This design was run with a modified .lib file in place of the original IHP SG13G2 PDK's. Gate delays, capacitances and power were changed (see the excerpt below), so these are not the results of the original IHP SG13G2. The PDK's .lef, .gds and wire RC files are unchanged.

### src/rtl/bev_pkg.sv
// Shared types and helpers for the camera-to-framebuffer write path.
// Framebuffer geometry, 3-bit pixel type and capture FSM states.
package bev_pkg;

    localparam int FB_W      = 320;
    localparam int FB_H      = 240;
    localparam int FB_ADDR_W = 17;

    typedef logic [2:0] rgb3_t;

    typedef enum logic [1:0] {
        WAIT_VS,
        VBLANK,
        ACTIVE
    } cap_state_e;

    // Keep only the MSB of each RGB565 channel.
    function automatic rgb3_t rgb565_to_rgb3(
        input logic [7:0] hi,
        input logic [7:0] lo
    );
        return {hi[7], hi[2], lo[4]};
    endfunction

endpackage

### src/rtl/cam_pixel_pair.sv
// Pairs camera bytes into RGB565 pixels and reduces them to 3-bit colour.
// Flags a line that ends on an unpaired byte.
module cam_pixel_pair
    import bev_pkg::*;
(
    input  logic       clk,
    input  logic       rst_n,
    input  logic       clear,
    input  logic       strobe,
    input  logic       line_end,
    input  logic [7:0] data,
    output logic       pix_valid,
    output logic [2:0] pix_rgb3,
    output logic       pair_err
);

    logic       phase_lo;
    logic [7:0] byte1;

    always_ff @(posedge clk or negedge rst_n) begin
        if (!rst_n) begin
            phase_lo <= 1'b0;
            byte1    <= '0;
        end else if (clear || line_end) begin
            phase_lo <= 1'b0;
        end else if (strobe) begin
            if (!phase_lo) byte1 <= data;
            phase_lo <= ~phase_lo;
        end
    end

    assign pix_valid = strobe & phase_lo & ~clear;
    assign pix_rgb3  = rgb565_to_rgb3(byte1, data);
    assign pair_err  = line_end & phase_lo;

endmodule

### src/rtl/cam_frame_writer.sv
// Captures a camera RGB565 stream, decimates 2:1 in X and Y and
// writes 3-bit pixels into the framebuffer with frame status pulses.
module cam_frame_writer
    import bev_pkg::*;
#(
    parameter int SRC_W  = 2 * FB_W,
    parameter int SRC_H  = 2 * FB_H,
    parameter int DST_W  = FB_W,
    parameter int DST_H  = FB_H,
    parameter int ADDR_W = FB_ADDR_W
) (
    input  logic              clk,
    input  logic              rst_n,
    input  logic              capture_en,
    input  logic              cam_vsync,
    input  logic              cam_href,
    input  logic              cam_pclk_en,
    input  logic [7:0]        cam_data,
    output logic              wr_en,
    output logic [ADDR_W-1:0] wr_addr,
    output logic [2:0]        wr_data,
    output logic              frame_done,
    output logic              frame_err
);

    localparam int XW = $clog2(SRC_W + 1);
    localparam int YW = $clog2(SRC_H + 1);
    localparam logic [XW-1:0]     X_LIM  = XW'(SRC_W);
    localparam logic [YW-1:0]     Y_LIM  = YW'(SRC_H);
    localparam logic [ADDR_W:0]   A_MAX  = (ADDR_W+1)'(DST_W * DST_H - 1);
    localparam logic [ADDR_W-1:0] A_STEP = ADDR_W'(DST_W);

    cap_state_e        state;
    logic              vs_q;
    logic              href_q;
    logic [XW-1:0]     src_x;
    logic [YW-1:0]     src_y;
    logic [ADDR_W-1:0] line_base;
    logic              line_err;

    logic              active;
    logic              vs_rise;
    logic              vs_fall;
    logic              line_end;
    logic              strobe;
    logic              pix_valid;
    logic [2:0]        pix_rgb3;
    logic              pair_err;
    logic              keep;
    logic [ADDR_W:0]   pix_addr;

    assign active   = (state == ACTIVE);
    assign vs_rise  = cam_vsync & ~vs_q;
    assign vs_fall  = ~cam_vsync & vs_q;
    assign line_end = active & href_q & ~cam_href;
    // vsync rising wins over a byte arriving in the same cycle
    assign strobe   = active & cam_href & cam_pclk_en & ~vs_rise;

    assign keep = ~src_x[0] & ~src_y[0]
                & (src_x < X_LIM) & (src_y < Y_LIM);
    assign pix_addr = {1'b0, line_base}
                    + (ADDR_W+1)'(src_x >> 1);

    cam_pixel_pair u_pair (
        .clk       (clk),
        .rst_n     (rst_n),
        .clear     (~active),
        .strobe    (strobe),
        .line_end  (line_end),
        .data      (cam_data),
        .pix_valid (pix_valid),
        .pix_rgb3  (pix_rgb3),
        .pair_err  (pair_err)
    );

    always_ff @(posedge clk or negedge rst_n) begin
        if (!rst_n) begin
            state      <= WAIT_VS;
            vs_q       <= 1'b0;
            href_q     <= 1'b0;
            src_x      <= '0;
            src_y      <= '0;
            line_base  <= '0;
            line_err   <= 1'b0;
            wr_en      <= 1'b0;
            wr_addr    <= '0;
            wr_data    <= '0;
            frame_done <= 1'b0;
            frame_err  <= 1'b0;
        end else begin
            vs_q       <= cam_vsync;
            href_q     <= cam_href;
            wr_en      <= 1'b0;
            frame_done <= 1'b0;
            frame_err  <= 1'b0;
            unique case (state)
                WAIT_VS: begin
                    if (cam_vsync) state <= VBLANK;
                end
                VBLANK: begin
                    if (vs_fall && capture_en) begin
                        state     <= ACTIVE;
                        src_x     <= '0;
                        src_y     <= '0;
                        line_base <= '0;
                        line_err  <= 1'b0;
                    end
                end
                ACTIVE: begin
                    if (vs_rise) begin
                        state <= VBLANK;
                        if (src_y == Y_LIM && !line_err)
                            frame_done <= 1'b1;
                        else
                            frame_err <= 1'b1;
                    end else begin
                        if (pix_valid) begin
                            if (src_x < X_LIM) src_x <= src_x + 1'b1;
                            if (keep && pix_addr <= A_MAX) begin
                                wr_en   <= 1'b1;
                                wr_addr <= pix_addr[ADDR_W-1:0];
                                wr_data <= pix_rgb3;
                            end
                        end
                        if (line_end) begin
                            src_x <= '0;
                            if (src_y < Y_LIM) begin
                                src_y <= src_y + 1'b1;
                                if (!src_y[0])
                                    line_base <= line_base + A_STEP;
                                // short lines and dangling bytes spoil the frame
                                if (src_x < X_LIM || pair_err)
                                    line_err <= 1'b1;
                            end
                        end
                    end
                end
                default: state <= WAIT_VS;
            endcase
        end
    end

endmodule
### config.mk
export PLATFORM = ihp-sg13g2
export DESIGN_NAME = cam_frame_writer
export DESIGN_NICKNAME = d
export VERILOG_FILES = /design/src/rtl/bev_pkg.sv /design/src/rtl/cam_pixel_pair.sv /design/src/rtl/cam_frame_writer.sv
export SDC_FILE = /design/constraint.sdc
export NUM_CORES = 1
export LEC_CHECK = 0
export BUFFER_PORTS_ARGS = -buffer_cell sg13g2_buf_2
export CELL_PAD_IN_SITES_DETAIL_PLACEMENT = 1
export CELL_PAD_IN_SITES_GLOBAL_PLACEMENT = 2
export CORE_UTILIZATION = 32
export CTS_CLUSTER_DIAMETER = 200
export DETAILED_ROUTE_END_ITERATION = 8
export LIB_FILES = /design/modified/sg13g2_stdcell_typ_1p20V_25C.lib
export MAX_ROUTING_LAYER = Metal4
export PLACE_DENSITY_LB_ADDON = 0.25
export SYNTH_ARGS = -nofsm -noshare
export SYNTH_HDL_FRONTEND = slang
export SYNTH_HIERARCHICAL = 1
export SYNTH_SLANG_ARGS = --single-unit
### constraint.sdc
create_clock -name clk -period 1.9 [get_ports clk]
set_input_delay 0.095 -clock clk [delete_from_list [all_inputs] [get_ports clk]]
set_output_delay 0.095 -clock clk [all_outputs]
set_load 0.05 [all_outputs]
### ihp-sg13g2_excerpts/config.mk
# From ihp-sg13g2/config.mk (excerpt)
# The design's config.mk overrides what is set with ?=.
export DONT_USE_CELLS += \
sg13g2_lgcp_1 \
sg13g2_sighold \
sg13g2_slgcp_1 \
sg13g2_dfrbp_2
export IO_PLACER_V ?= Metal2
export IO_PLACER_H ?= Metal3
export CORE_MARGIN ?= 17.5
export PLACE_DENSITY ?= 0.65
export MIN_ROUTING_LAYER    ?= Metal2
export MAX_ROUTING_LAYER    ?= Metal5
### ihp-sg13g2_excerpts/tech.lef
# From ihp-sg13g2/lef/sg13g2_tech.lef (excerpt)
LAYER Metal1
  TYPE ROUTING ;
  DIRECTION HORIZONTAL ;
  PITCH 0.42 ;
  WIDTH 0.16 ;
END Metal1
LAYER Metal2
  TYPE ROUTING ;
  DIRECTION VERTICAL ;
  PITCH 0.48 ;
  WIDTH 0.20 ;
END Metal2
LAYER Metal3
  TYPE ROUTING ;
  DIRECTION HORIZONTAL ;
  PITCH 0.42 ;
  WIDTH 0.20 ;
END Metal3
LAYER Metal4
  TYPE ROUTING ;
  DIRECTION VERTICAL ;
  PITCH 0.48 ;
  WIDTH 0.20 ;
END Metal4
LAYER Metal5
  TYPE ROUTING ;
  DIRECTION HORIZONTAL ;
  PITCH 0.42 ;
  WIDTH 0.20 ;
END Metal5
# From ihp-sg13g2/lef/sg13g2_stdcell.lef (excerpt)
SITE CoreSite
  CLASS CORE ;
  SIZE 0.48 BY 3.78 ;
END CoreSite
### ihp-sg13g2_excerpts/setRC.tcl
# From ihp-sg13g2/setRC.tcl (excerpt)
# kohm/um and pF/um, for estimates until the routed wires are extracted.
set_layer_rc -layer Metal2 -resistance 2.53519E-03 -capacitance 1.69121E-04
set_layer_rc -layer Metal3 -resistance 1.54329E-03 -capacitance 1.82832E-04
set_layer_rc -layer Metal4 -resistance 6.31424E-04 -capacitance 1.66454E-04
set_layer_rc -layer Metal5 -resistance 6.84051E-04 -capacitance 8.57431E-05
set_wire_rc -signal -resistance 2.07259E-03 -capacitance 1.73072E-04
set_wire_rc -clock -resistance 2.48603E-03 -capacitance 1.44812E-04
### ihp-sg13g2_excerpts/modified/cells.lib
/* Modified .lib (not the original IHP SG13G2 values) */
/* An excerpt, not the whole library; the values are the modified ones that the flow read. Cells:
   for some kinds of gate, the type with the most instances after synthesis (run 1). Some cells of
   the worst setup path after layout (run 1) are included. Some of that path's arcs have their delay
   table, with only the index points near the path's slews and loads. Where several tables fit an
   arc's edges, the slowest sets its delay; tables that set no delay on this path are left out. The
   other tables are samples, cut to their first index points. Other cells, attributes and tables are
   omitted. */
/* /design/modified/sg13g2_stdcell_typ_1p20V_25C.lib (modified) */
library (sg13g2_stdcell_typ_1p20V_25C) {
  delay_model : table_lookup;
  capacitive_load_unit (1,pf);
  leakage_power_unit : "1pW";
  time_unit : "1ns";
  voltage_unit : "1V";
  input_threshold_pct_fall : 50;
  input_threshold_pct_rise : 50;
  nom_voltage : 1.2;
  output_threshold_pct_fall : 50;
  output_threshold_pct_rise : 50;
  slew_lower_threshold_pct_fall : 20;
  slew_lower_threshold_pct_rise : 20;
  slew_upper_threshold_pct_fall : 80;
  slew_upper_threshold_pct_rise : 80;
  power_lut_template (POWER_7x7ds1) {
    variable_1 : input_transition_time;
    variable_2 : total_output_net_capacitance;
  }
  lu_table_template (TIMING_DELAY_7x7ds1) {
    variable_1 : input_net_transition;
    variable_2 : total_output_net_capacitance;
  }
  power_lut_template (passive_POWER_7x1ds1) {
    variable_1 : input_transition_time;
  }
  cell (sg13g2_a21o_1) {
    area : 12.7008;
    pin (X) {
      direction : "output";
      function : "((A1*A2)+B1)";
      timing () {
        related_pin : "B1";
        timing_sense : positive_unate;
        timing_type : combinational;
        when : "(A1 * !A2)";
        cell_fall (TIMING_DELAY_7x7ds1) {
          index_1 ("0.0186, 0.0966, 0.174");
          index_2 ("0.001, 0.0234");
          values ( \
            "0.0522813, 0.0897567", \
            "0.071079, 0.10877", \
            "0.0847716, 0.123344" \
          );
        }
      }
    }
    pin (A1) {
      direction : "input";
      capacitance : 0.00274476;
      rise_capacitance : 0.00273708;
      fall_capacitance : 0.00275244;
    }
    pin (A2) {
      direction : "input";
      capacitance : 0.00283541;
      rise_capacitance : 0.0028799;
      fall_capacitance : 0.00279091;
    }
    pin (B1) {
      direction : "input";
      capacitance : 0.00265795;
      rise_capacitance : 0.00272292;
      fall_capacitance : 0.00259298;
    }
  }
  cell (sg13g2_a21oi_1) {
    area : 9.072;
    cell_leakage_power : 69.831;
    pin (Y) {
      direction : "output";
      function : "!((A1*A2)+B1)";
    }
    pin (A1) {
      direction : "input";
      capacitance : 0.00304406;
      rise_capacitance : 0.00301578;
      fall_capacitance : 0.00307234;
    }
    pin (A2) {
      direction : "input";
      capacitance : 0.00307998;
      rise_capacitance : 0.00312678;
      fall_capacitance : 0.00303319;
    }
    pin (B1) {
      direction : "input";
      capacitance : 0.00290707;
      rise_capacitance : 0.00297829;
      fall_capacitance : 0.00283587;
    }
  }
  cell (sg13g2_and2_1) {
    area : 9.072;
    cell_leakage_power : 118.345;
    pin (X) {
      direction : "output";
      function : "(A*B)";
    }
    pin (A) {
      direction : "input";
      capacitance : 0.00274596;
      rise_capacitance : 0.00274792;
      fall_capacitance : 0.002744;
    }
    pin (B) {
      direction : "input";
      capacitance : 0.00273901;
      rise_capacitance : 0.00279666;
      fall_capacitance : 0.00268136;
    }
  }
  cell (sg13g2_and3_1) {
    area : 12.7008;
    pin (X) {
      direction : "output";
      function : "(A*B*C)";
      timing () {
        related_pin : "C";
        timing_sense : positive_unate;
        timing_type : combinational;
        cell_rise (TIMING_DELAY_7x7ds1) {
          index_1 ("0.0186, 0.0966");
          index_2 ("0.001, 0.0234, 0.039");
          values ( \
            "0.0731059, 0.12661, 0.157925", \
            "0.09372, 0.147688, 0.178933" \
          );
        }
      }
    }
    pin (A) {
      direction : "input";
      capacitance : 0.00273858;
      rise_capacitance : 0.00273089;
      fall_capacitance : 0.00274626;
    }
    pin (B) {
      direction : "input";
      capacitance : 0.00271556;
      rise_capacitance : 0.00276105;
      fall_capacitance : 0.00267007;
    }
    pin (C) {
      direction : "input";
      capacitance : 0.00272428;
      rise_capacitance : 0.00278274;
      fall_capacitance : 0.00266582;
    }
  }
  cell (sg13g2_buf_1) {
    area : 7.2576;
    cell_leakage_power : 93.7694;
    pin (X) {
      direction : "output";
      function : "A";
      timing () {
        related_pin : "A";
        timing_sense : positive_unate;
        timing_type : combinational;
        cell_rise (TIMING_DELAY_7x7ds1) {
          index_1 ("0.0186, 0.0966");
          index_2 ("0.0234, 0.039, 0.0648");
          values ( \
            "0.0818736, 0.112813, 0.163881", \
            "0.105952, 0.136941, 0.18793" \
          );
        }
      }
    }
    pin (A) {
      direction : "input";
      capacitance : 0.00251236;
      rise_capacitance : 0.00254493;
      fall_capacitance : 0.0024798;
    }
  }
  cell (sg13g2_dfrbpq_1) {
    area : 48.9888;
    cell_leakage_power : 495.201;
    pin (Q) {
      direction : "output";
      function : "IQ";
      timing () {
        related_pin : "CLK";
        timing_sense : non_unate;
        timing_type : rising_edge;
        cell_rise (TIMING_DELAY_7x7ds1) {
          index_1 ("0.0186, 0.0966");
          index_2 ("0.001, 0.0234");
          values ( \
            "0.131302, 0.186107", \
            "0.162862, 0.21815" \
          );
        }
      }
    }
    pin (CLK) {
      direction : "input";
      capacitance : 0.00315744;
      rise_capacitance : 0.00338506;
      fall_capacitance : 0.00289187;
      internal_power () {
        rise_power (passive_POWER_7x1ds1) {
          index_1 ("0.0186, 0.0966");
          values ( \
            "0.00950025, 0.00916803" \
          );
        }
      }
    }
    pin (D) {
      direction : "input";
      capacitance : 0.00161837;
      rise_capacitance : 0.00160686;
      fall_capacitance : 0.00162988;
    }
    pin (RESET_B) {
      direction : "input";
      capacitance : 0.00579879;
      rise_capacitance : 0.00581011;
      fall_capacitance : 0.00578935;
    }
    ff (IQ,IQN) {
      clear : "RESET_B'";
      clocked_on : "CLK";
      next_state : "D";
    }
  }
  cell (sg13g2_inv_1) {
    area : 5.4432;
    cell_leakage_power : 49.7725;
    pin (Y) {
      direction : "output";
      function : "!(A)";
    }
    pin (A) {
      direction : "input";
      capacitance : 0.00263805;
      rise_capacitance : 0.00268566;
      fall_capacitance : 0.00259045;
    }
  }
  cell (sg13g2_inv_2) {
    area : 7.2576;
    pin (Y) {
      direction : "output";
      function : "!(A)";
      timing () {
        related_pin : "A";
        timing_sense : negative_unate;
        timing_type : combinational;
        cell_fall (TIMING_DELAY_7x7ds1) {
          index_1 ("0.0186, 0.0966, 0.174");
          index_2 ("0.001, 0.0468");
          values ( \
            "0.00951654, 0.0394168", \
            "0.01882, 0.064487", \
            "0.0236292, 0.0831545" \
          );
        }
      }
    }
    pin (A) {
      direction : "input";
      capacitance : 0.00522089;
      rise_capacitance : 0.00531429;
      fall_capacitance : 0.00512748;
    }
  }
  cell (sg13g2_mux2_1) {
    area : 18.144;
    cell_leakage_power : 162.584;
    pin (X) {
      direction : "output";
      function : "(!S*A0)+(S*A1)";
      timing () {
        related_pin : "S";
        timing_sense : negative_unate;
        timing_type : combinational;
        when : "(A0 * !A1)";
        cell_fall (TIMING_DELAY_7x7ds1) {
          index_1 ("0.0186, 0.0966, 0.174");
          index_2 ("0.001, 0.0234, 0.039");
          values ( \
            "0.0803921, 0.118717, 0.13967", \
            "0.0997554, 0.138038, 0.159063", \
            "0.112094, 0.150309, 0.17142" \
          );
        }
      }
      internal_power () {
        related_pin : "S";
        rise_power (POWER_7x7ds1) {
          index_1 ("0.0186, 0.0966, 0.174");
          index_2 ("0.001, 0.0234, 0.039");
          values ( \
            "0.011346, 0.0118217, 0.0118561", \
            "0.0112318, 0.0116834, 0.0117564", \
            "0.0111928, 0.0115559, 0.0116329" \
          );
        }
      }
    }
    pin (A0) {
      direction : "input";
      capacitance : 0.00219663;
      rise_capacitance : 0.00223018;
      fall_capacitance : 0.00216308;
    }
    pin (A1) {
      direction : "input";
      capacitance : 0.00227884;
      rise_capacitance : 0.00231225;
      fall_capacitance : 0.00224543;
    }
    pin (S) {
      direction : "input";
      capacitance : 0.00398974;
      rise_capacitance : 0.00402631;
      fall_capacitance : 0.00395318;
    }
  }
  cell (sg13g2_nand2_1) {
    area : 7.2576;
    cell_leakage_power : 60.1217;
    pin (Y) {
      direction : "output";
      function : "!(A*B)";
    }
    pin (A) {
      direction : "input";
      capacitance : 0.00230874;
      rise_capacitance : 0.00234211;
      fall_capacitance : 0.00227538;
    }
    pin (B) {
      direction : "input";
      capacitance : 0.0023825;
      rise_capacitance : 0.00247682;
      fall_capacitance : 0.00228816;
    }
  }
  cell (sg13g2_nand4_1) {
    area : 10.8864;
    pin (Y) {
      direction : "output";
      function : "!(A*B*C*D)";
      timing () {
        related_pin : "C";
        timing_sense : negative_unate;
        timing_type : combinational;
        cell_fall (TIMING_DELAY_7x7ds1) {
          index_1 ("0.0186, 0.0966, 0.174");
          index_2 ("0.001, 0.0234");
          values ( \
            "0.068895, 0.223689", \
            "0.0912108, 0.249779", \
            "0.106804, 0.272458" \
          );
        }
      }
    }
    pin (A) {
      direction : "input";
      capacitance : 0.00229682;
      rise_capacitance : 0.00232198;
      fall_capacitance : 0.00227166;
    }
    pin (B) {
      direction : "input";
      capacitance : 0.00240827;
      rise_capacitance : 0.00248558;
      fall_capacitance : 0.00233095;
    }
    pin (C) {
      direction : "input";
      capacitance : 0.00242326;
      rise_capacitance : 0.00251074;
      fall_capacitance : 0.00233578;
    }
    pin (D) {
      direction : "input";
      capacitance : 0.00239947;
      rise_capacitance : 0.00249702;
      fall_capacitance : 0.00230194;
    }
  }
  cell (sg13g2_nor2_1) {
    area : 7.2576;
    cell_leakage_power : 43.1202;
    pin (Y) {
      direction : "output";
      function : "!(A+B)";
    }
    pin (A) {
      direction : "input";
      capacitance : 0.00352719;
      rise_capacitance : 0.00349413;
      fall_capacitance : 0.00356025;
    }
    pin (B) {
      direction : "input";
      capacitance : 0.00338611;
      rise_capacitance : 0.00347161;
      fall_capacitance : 0.00330059;
    }
  }
  cell (sg13g2_nor2b_2) {
    area : 12.7008;
    pin (Y) {
      direction : "output";
      function : "!(A+!B_N)";
      timing () {
        related_pin : "B_N";
        timing_sense : positive_unate;
        timing_type : combinational;
        cell_rise (TIMING_DELAY_7x7ds1) {
          index_1 ("0.0186, 0.0966");
          index_2 ("0.001, 0.0468");
          values ( \
            "0.0620603, 0.169046", \
            "0.0921014, 0.19918" \
          );
        }
      }
    }
    pin (A) {
      direction : "input";
      capacitance : 0.00657911;
      rise_capacitance : 0.00676046;
      fall_capacitance : 0.00639778;
    }
    pin (B_N) {
      direction : "input";
      capacitance : 0.00310935;
      rise_capacitance : 0.00316102;
      fall_capacitance : 0.00305767;
    }
  }
  cell (sg13g2_o21ai_1) {
    area : 9.072;
    cell_leakage_power : 75.984;
    pin (Y) {
      direction : "output";
      function : "!((A1+A2)*B1)";
      timing () {
        related_pin : "A1";
        timing_sense : negative_unate;
        timing_type : combinational;
        cell_rise (TIMING_DELAY_7x7ds1) {
          index_1 ("0.0186, 0.0966");
          index_2 ("0.001, 0.0234");
          values ( \
            "0.0380997, 0.127467", \
            "0.0543485, 0.145938" \
          );
        }
      }
    }
    pin (A1) {
      direction : "input";
      capacitance : 0.00340527;
      rise_capacitance : 0.00349882;
      fall_capacitance : 0.00331171;
    }
    pin (A2) {
      direction : "input";
      capacitance : 0.00337401;
      rise_capacitance : 0.00356282;
      fall_capacitance : 0.0031852;
    }
    pin (B1) {
      direction : "input";
      capacitance : 0.00324173;
      rise_capacitance : 0.00333262;
      fall_capacitance : 0.00315084;
    }
  }
  cell (sg13g2_or4_1) {
    area : 14.5152;
    cell_leakage_power : 130.314;
    pin (X) {
      direction : "output";
      function : "(A+B+C+D)";
      timing () {
        related_pin : "A";
        timing_sense : positive_unate;
        timing_type : combinational;
        cell_rise (TIMING_DELAY_7x7ds1) {
          index_1 ("0.0186, 0.0966");
          index_2 ("0.001, 0.0234, 0.039");
          values ( \
            "0.032424, 0.0658517, 0.0870605", \
            "0.0531024, 0.0864566, 0.107673" \
          );
        }
      }
    }
    pin (A) {
      direction : "input";
      capacitance : 0.00207028;
      rise_capacitance : 0.00208082;
      fall_capacitance : 0.00205974;
    }
    pin (B) {
      direction : "input";
      capacitance : 0.00199772;
      rise_capacitance : 0.0020258;
      fall_capacitance : 0.00196965;
    }
    pin (C) {
      direction : "input";
      capacitance : 0.00197151;
      rise_capacitance : 0.0020123;
      fall_capacitance : 0.00193074;
    }
    pin (D) {
      direction : "input";
      capacitance : 0.00190583;
      rise_capacitance : 0.00198926;
      fall_capacitance : 0.00182241;
    }
  }
  cell (sg13g2_xor2_1) {
    area : 14.5152;
    cell_leakage_power : 138.613;
    pin (X) {
      direction : "output";
      function : "(A^B)";
      timing () {
        related_pin : "A";
        timing_sense : non_unate;
        timing_type : combinational;
        cell_rise (TIMING_DELAY_7x7ds1) {
          index_1 ("0.0186, 0.0966, 0.174");
          index_2 ("0.001, 0.0234");
          values ( \
            "0.0387593, 0.12584", \
            "0.0576441, 0.147686", \
            "0.069201, 0.166076" \
          );
        }
      }
      internal_power () {
        related_pin : "B";
        rise_power (POWER_7x7ds1) {
          index_1 ("0.0186, 0.0966, 0.174");
          index_2 ("0.001, 0.0234");
          values ( \
            "0.00586302, 0.00551756", \
            "0.00528805, 0.00524224", \
            "0.00515962, 0.0051771" \
          );
        }
      }
    }
    pin (A) {
      direction : "input";
      capacitance : 0.00442386;
      rise_capacitance : 0.00447651;
      fall_capacitance : 0.0043712;
    }
    pin (B) {
      direction : "input";
      capacitance : 0.00395442;
      rise_capacitance : 0.00401691;
      fall_capacitance : 0.00389193;
    }
  }
}
(results with the modified .lib)
---- Use of the excerpt's cells after synthesis (run 1) ----
instances and area
  cell type                      count  area (µm²)
  dfrbpq_1                       61     2988.3
  o21ai_1                        24     217.7
  nor2_1                         24     174.2
  nand2_1                        22     159.7
  mux2_1                         21     381.0
  xor2_1                         18     261.3
  and2_1                         15     136.1
  inv_1                          10     54.4
  nand4_1                        9      98.0
  a21oi_1                        9      81.6
  buf_1                          4      29.0
  a21o_1                         3      38.1
  or4_1                          2      29.0
  and3_1                         2      25.4
  inv_2                          2      14.5
  nor2b_2                        1      12.7
  types not in the excerpt (20)  66     781.9
  total                          293    5483.0

---- Slew, load and delay along the final worst setup path (run 1) ----
With extracted wires. A load is pins plus wire; the timer also models wire resistance, so a delay can differ from the table's value at that load.
start of the path
  kind .................................... register to register
  launch clock arrival .................... 0.2362 ns
arc by arc
  cell type  arc       transitions   wire delay to the input (ns)  input transition (ns)  output load (pF)  arc delay (ns)
  dfrbpq_1   CLK to Q  rise to rise  0.0000                        0.0205                 0.0202            0.1789
  nor2b_2    B_N to Y  rise to rise  0.0002                        0.0750                 0.0212            0.1308
  inv_2      A to Y    rise to fall  0.0002                        0.0836                 0.0360            0.0496
  nor2_1     A to Y    fall to rise  0.0008                        0.0417                 0.0079            0.0709
  and3_1     C to X    rise to rise  0.0001                        0.0676                 0.0138            0.1166
  inv_2      A to Y    rise to fall  0.0002                        0.0509                 0.0076            0.0186
  nor3_1     A to Y    fall to rise  0.0001                        0.0124                 0.0138            0.1485
  and2_1     A to X    rise to rise  0.0003                        0.1601                 0.0378            0.1607
  nand4_1    C to Y    rise to fall  0.0005                        0.1143                 0.0079            0.1443
  a21o_1     B1 to X   fall to fall  0.0001                        0.1099                 0.0112            0.0906
  a21oi_2    B1 to Y   fall to rise  0.0001                        0.0297                 0.0280            0.0726
  buf_1      A to X    rise to rise  0.0001                        0.0810                 0.0497            0.1520
  mux2_1     S to X    rise to fall  0.0022                        0.1472                 0.0046            0.1140
at the end point
  arrival ................................. 1.6893 ns
  required time ........................... 2.0364 ns
  slack ................................... 0.3471 ns

(results with the modified .lib)
==> impl_metrics.env, run 1 <==
export IMPL_cts_sinks=61
export IMPL_ys_flop_type="dfrbpq_1"
export IMPL_cp_start_kind="flop"
export IMPL_worstMarginPinSlew_ns=0.3364
export IMPL_drtPass1Iterations=4
export IMPL_maxCapViolCount=0
export IMPL_worstPathBufferInverterCount=3
export IMPL_grt_pass1_vias=2497
export IMPL_drv_fanout=1
export IMPL_post_dp_cell_area_um2=5806
export IMPL_antenna_found_initial=0
export IMPL_finalNetCount=373
export IMPL_avgViaCountPerCell=6.050
export IMPL_p_leak_nw=597.6
export IMPL_holdWs_ns=0.03838
export IMPL_htree_num_levels=4
export IMPL_routedWlPerCell_um=26.39
export IMPL_ys_top_cells_by_count="61 x dfrbpq_1, 24 x nor2_1, 24 x o21ai_1"
export IMPL_drcViolationCount=0
export IMPL_tns_ns=0
export IMPL_ir_drop_mv=4.085
export IMPL_power_total_w=0.002687
export IMPL_max_freq_mhz=643.9
export IMPL_arrival_ns=1.69
export IMPL_netlist_area_um2=5483
export IMPL_cpMostUsedCell="inv_2"
export IMPL_num_fill_cells=1153
export IMPL_cts_setup_buffers=0
export IMPL_cpPeakStageDelay_ns=0.18
export IMPL_path_class="reg2reg"
export IMPL_skew_ns=0.006373
export IMPL_num_antenna_cells=0
export IMPL_finalCritPeriodShare_pct=81.73
export IMPL_synth_area_leaders="dfrbpq_1 55%, mux2_1 6.9%, xor2_1 4.8%, o21ai_1 4.0%, nor2_1 3.2%"
export IMPL_num_vias=2178
export IMPL_rr_endpoint="wr_data[1]"
export IMPL_ys_ff_latch=61
export IMPL_drt_iter0_drc=93
export IMPL_clockBufferDepth=2
export IMPL_max_slew_margin_pct=86.58
export IMPL_hp_class="in2async"
export IMPL_hpwl_um=7176
export IMPL_cp_top_family="simple AND/OR/NAND/NOR gates"
export IMPL_crit_path_top_delay_cell="dfrbpq_1"
export IMPL_die_h_um=165.9
export IMPL_routed_wl_um=9501
export IMPL_synthCells=293
export IMPL_crit_chain="nor2b_2 > inv_2 > nor2_1 > and3_1 > inv_2 > nor3_1 > and2_1 > nand4_1 > a21o_1 > a21oi_2 > buf_1 > mux2_1"
export IMPL_cellPowerDensity_nw_per_um2=426.1
export IMPL_synth_largest_area_cell="dfrbpq_1"
export IMPL_grt_pass1_wl_um=15620
export IMPL_insertion_delay_ns=0.24
export IMPL_final_layout_size_suffix_gt1_share_pct=16.67
export IMPL_port_buffers=31
export IMPL_ys_seq_area_share_pct=54.50
export IMPL_ys_types=36
export IMPL_required_ns=2.04
export IMPL_period_minus_slack_ns=1.553
export IMPL_setup_viol=0
export IMPL_synth_nets=307
export IMPL_violations="fanout limit"
export IMPL_overflow=0
export IMPL_die_w_um=165.9
export IMPL_drv_slew=0
export IMPL_r2r_start="state[1]"
export IMPL_rsz0062_at_grt="no"
export IMPL_synth_most_common_cell="dfrbpq_1"
export IMPL_r2r_cells=12
export IMPL_cts_resized=0
export IMPL_antenna_left=0
export IMPL_outcome="finished with violations"
export IMPL_area_delta_synth_final_pct=15.02
export IMPL_num_rows=34
export IMPL_cts_root_buf="buf_4"
export IMPL_avgSynthCellArea_um2=18.71
export IMPL_cts_buffers=17
export IMPL_coreArea_um2=16780
export IMPL_pin_count=37
export IMPL_fin_area_um2=6307
export IMPL_grtUsageTotal_pct=6.966
export IMPL_yosys_warnings=4
export IMPL_critPathMaxFanout=8
export IMPL_grt_max_degree=17
export IMPL_endpoint_kind="flop"
export IMPL_rrSetupSlack_ns=0.35
export IMPL_fp_dieArea_um2=27520
export IMPL_finalHoldViolations=0
export IMPL_place_gp_congestion=0.5716
export IMPL_nWellTaps=0
export IMPL_yosysTopAreaCellShare_pct=54.50
export IMPL_cts_tree="done"
export IMPL_start_util_pct=32.68
export IMPL_clk_pin_slew_worst_paths_ns=0.02
metrics by stage:
stage                     utilization, %  setup WS [ns]  cells
final                              37.59         0.3471    360
after global routing               37.59         0.2259    360
after CTS                          37.59         0.3382    360
after detailed placement           34.60         0.3487    335
after global placement             34.60         0.4148    335
after floorplan                        -         0.6507    293
repair_timing:
item	4_1_cts	5_1_grt
endpoints found under the hold margin	6	0
hold buffers	5	0
setup endpoints to repair	0	0
state kept, by name (all words and copies together) (netlist names), 2 cells and up:
register / cells
wr_addr: 17
line_base: 11
src_x: 10
src_y: 9
wr_data: 3
state: 2
u_pair/byte1: 2
area by class of cell:
| cell class | instances | area (µm²) | share of cell area (%) |
|---|---|---|---|
| clock buffer | 20 | 419.1 | 6.646 |
| inverter | 12 | 68.95 | 1.093 |
| multi-input combinational | 211 | 2322 | 36.82 |
| sequential | 61 | 2988 | 47.38 |
| timing repair buffer | 56 | 508.0 | 8.055 |
worst max-delay path by stage:
stage	start	endpoint	slack [ns]	depth (start not counted)
global route	state[1]	wr_data[1]	0.23	12
floorplan	state[1]	wr_addr[10]	0.65	13
finish	state[1]	wr_data[1]	0.35	12
detailed placement	state[1]	wr_data[1]	0.35	12
global placement	state[1]	wr_data[1]	0.41	12
CTS	state[1]	wr_data[1]	0.34	12
metal layers:
metal,track usage (%),wire length (µm)
Metal2,12.67,5300
Metal3,7.924,4198
Metal4,0,2
Metal5,-,0
layout by cell type, fill, tap and decap left out, types with 2 or more instances in the layout:
cell type,instances
a21o_1,3
a21oi_1,9
a221oi_1,4
a22oi_1,2
and2_1,15
and3_1,2
and4_1,5
buf_1,20
buf_2,34
buf_8,16
dfrbpq_1,61
dlygate4sd3_1,5
inv_1,10
inv_2,2
mux2_1,21
nand2_1,22
nand2b_1,7
nand3_1,13
nand3b_1,2
nand4_1,9
nor2_1,24
nor2b_1,3
nor3_1,5
o21ai_1,24
or2_1,2
or4_1,2
xnor2_1,10
xor2_1,18
where the power goes:
part	switching [W]	internal, W
sequential	0.0000437	0.00157
clock	0.000394	0.000501
combinational	0.000106	0.0000747
total	0.000544	0.00214
worst reg2reg max path, stage by stage, from the launching register on:
cell and delay (ns):
dfrbpq_1 0.18, nor2b_2 0.13, inv_2 0.05, nor2_1 0.07
and3_1 0.12, inv_2 0.02, nor3_1 0.15, and2_1 0.16
nand4_1 0.14, a21o_1 0.09, a21oi_2 0.07, buf_1 0.15
mux2_1 0.12
cells by family (layout without fill, tap and decap cells):
family | after synthesis | in the layout | synth area share (%)
DFF | 61 | 61 | 54.50
xor gates and xnor gates | 28 | 28 | 7.412
AOI/OAI and AO/OA | 43 | 43 | 7.874
buffers and inverters | 21 | 88 | 3.144
and+or+nand+nor | 119 | 119 | 20.12
muxes | 21 | 21 | 6.949
Note: power is estimated with default switching activity, not from simulation.
==> inputs of run 2 (changes only) <==
==> constraint.sdc (replaced) <==
create_clock -name clk -period 1.3 [get_ports clk]
set_input_delay 0.065 -clock clk [delete_from_list [all_inputs] [get_ports clk]]
set_output_delay 0.065 -clock clk [all_outputs]
set_load 0.05 [all_outputs]
(results with the modified .lib)
==> impl_metrics.env, run 2 (synthesis results as in run 1) <==
export IMPL_skew_ns=0.002528
export IMPL_outcome="finished with violations"
export IMPL_ir_drop_mv=6.776
export IMPL_fin_area_um2=6548
export IMPL_max_freq_mhz=857.0
export IMPL_layout_commonest_cell="dfrbpq_1"
export IMPL_cts_buffers=17
export IMPL_cts_tree="done"
export IMPL_drtPass1Iterations=4
export IMPL_top_regs="wr_addr: 17 flops, line_base: 11 flops, src_x: 10 flops"
export IMPL_drv_slew=0
export IMPL_insertion_delay_ns=0.24
export IMPL_setup_viol=0
export IMPL_p_sw_share_pct=20.32
export IMPL_post_dp_cell_area_um2=5995
export IMPL_combPwrFrac_pct=6.8
export IMPL_place_gp_congestion=0.5686
export IMPL_avgViaCountPerCell=5.912
export IMPL_grtUsageTotal_pct=7.258
export IMPL_rsz0062_at_grt="no"
export IMPL_path_class="reg2reg"
export IMPL_r2r_cells=13
export IMPL_arrival_ns=1.31
export IMPL_grt_max_degree=17
export IMPL_critPathMaxFanout=8
export IMPL_routed_wl_um=9787
export IMPL_area_delta_synth_final_pct=19.42
export IMPL_crit_chain="nor2b_2 > inv_2 > nor2_1 > and3_1 > inv_2 > nor3_2 > buf_2 > and2_1 > nand4_1 > a21o_1 > a21oi_2 > buf_8 > mux2_1"
export IMPL_grt_pass1_vias=2588
export IMPL_violations="fanout limit"
export IMPL_drt_iter0_drc=100
export IMPL_grt_pass1_wl_um=16210
export IMPL_finalNetCount=399
export IMPL_antenna_found_initial=0
export IMPL_coreArea_um2=16780
export IMPL_p_leak_nw=582.8
export IMPL_placedCellCount=356
export IMPL_drcViolationCount=0
export IMPL_num_antenna_cells=0
export IMPL_p_int_w=0.003139
export IMPL_die_w_um=165.9
export IMPL_nWellTaps=0
export IMPL_fp_dieArea_um2=27520
export IMPL_final_cell_mix="61 x dfrbpq_1, 41 x buf_1, 36 x buf_2"
export IMPL_port_buffers=31
export IMPL_drv_fanout=1
export IMPL_maxCapViolCount=0
export IMPL_final_layout_size_suffix_gt1_share_pct=16.84
export IMPL_top_register="wr_addr"
export IMPL_largest_reg_flops=17
export IMPL_finalCritPeriodShare_pct=89.76
export IMPL_antenna_left=0
export IMPL_pre_cts_ws_ns=0.03862
export IMPL_overflow=0
export IMPL_cellPowerDensity_nw_per_um2=601.7
export IMPL_worstMarginPinSlew_ns=0.1884
export IMPL_die_h_um=165.9
export IMPL_num_vias=2282
export IMPL_pin_count=37
export IMPL_clockBufferDepth=2
export IMPL_max_slew_margin_pct=92.49
export IMPL_crit_path_top_delay_cell="dfrbpq_1"
export IMPL_cts_sinks=61
export IMPL_cp_start_kind="flop"
export IMPL_cpMostUsedCell="inv_2"
export IMPL_cpPeakStageDelay_ns=0.15
export IMPL_clk_pin_slew_worst_paths_ns=0.02
export IMPL_hpwl_um=7297
export IMPL_p_switching_w=0.0008005
export IMPL_required_ns=1.44
export IMPL_routedWlPerCell_um=25.35
export IMPL_period_minus_slack_ns=1.167
export IMPL_start_util_pct=32.68
export IMPL_stdcell_count=386
export IMPL_fin_util_pct=39.02
export IMPL_cts_root_buf="buf_4"
export IMPL_endpoint_kind="flop"
export IMPL_tns_ns=0
export IMPL_p_clk_share_pct=33.4
export IMPL_hp_class="in2reg"
export IMPL_hold_path_cell_count=4
export IMPL_htree_num_levels=4
export IMPL_finalHoldViolations=0
export IMPL_setup_ws_ns=0.1332
export IMPL_num_rows=34
export IMPL_seqPwrFrac_pct=59.8
==> run 2: final timing paths <==
path / startpoint / slack (ns) / endpoint
min: capture_en / 0.02 / state[0]
max reg2reg: state[1] / 0.13 / wr_addr[3]
max: state[1] / 0.13 / wr_addr[3]
max in group asynchronous: rst_n / 0.66 / frame_err
min reg2reg: line_err / 0.21 / line_err
min in group asynchronous: rst_n / 0.27 / wr_addr[4]
==> run 2: area by class of cell <==
type	instances	area, µm²
clock buffer	20	419.1
fill	1176	10230
inverter	12	68.95
multi-input combinational	211	2330
sequential	61	2988
timing repair buffer	82	742.1
==> run 2: metal layers <==
metal | global-route usage (%) | up-vias | wire length, µm
Metal4 | 0 | 0 | 53
Metal3 | 8.459 | 8 | 4366
Metal5 | - | - | 0
Metal1 | - | 1250 | -
Metal2 | 12.93 | 1024 | 5367
==> run 2: through the flow <==
step	hold WS, ns	total power [W]
after global routing	0.01616	0.004107
final	0.02355	0.003940
after CTS	0.005647	0.003986
after detailed placement	0.1451	0.002636
after floorplan	0.09207	0.002523
after global placement	0.1447	0.002631
==> run 2: worst max-delay path, delay by kind of cell, from the launching register on <==
kind                   cells  cell delay, ns
AOI/OAI and AO/OA          2            0.17
DFF                        1            0.15
muxes                      1            0.09
and+or+nand+nor            6            0.48
buffers and inverters      4            0.18
==> run 2: power groups by stage <==
stage / clock [W] / sequential, W / combinational (W)
3_3_place_gp: 0 / 0.00237 / 0.000261
3_5_place_dp: 0 / 0.00237 / 0.000265
2_1_floorplan: 0 / 0.00236 / 0.000165
5_1_grt: 0.00143 / 0.00237 / 0.000310
6_report: 0.00132 / 0.00236 / 0.000268
4_1_cts: 0.00135 / 0.00236 / 0.000273
==> run 2: timing repair <==
| item | in CTS | in global routing |
|---|---|---|
| setup buffers | 0 | 4 |
| endpoints found under the setup margin | 0 | 19 |
| endpoints found under the hold margin | 5 | 5 |
| hold buffers | 5 | 1 |
| resized for setup | 0 | 1 |
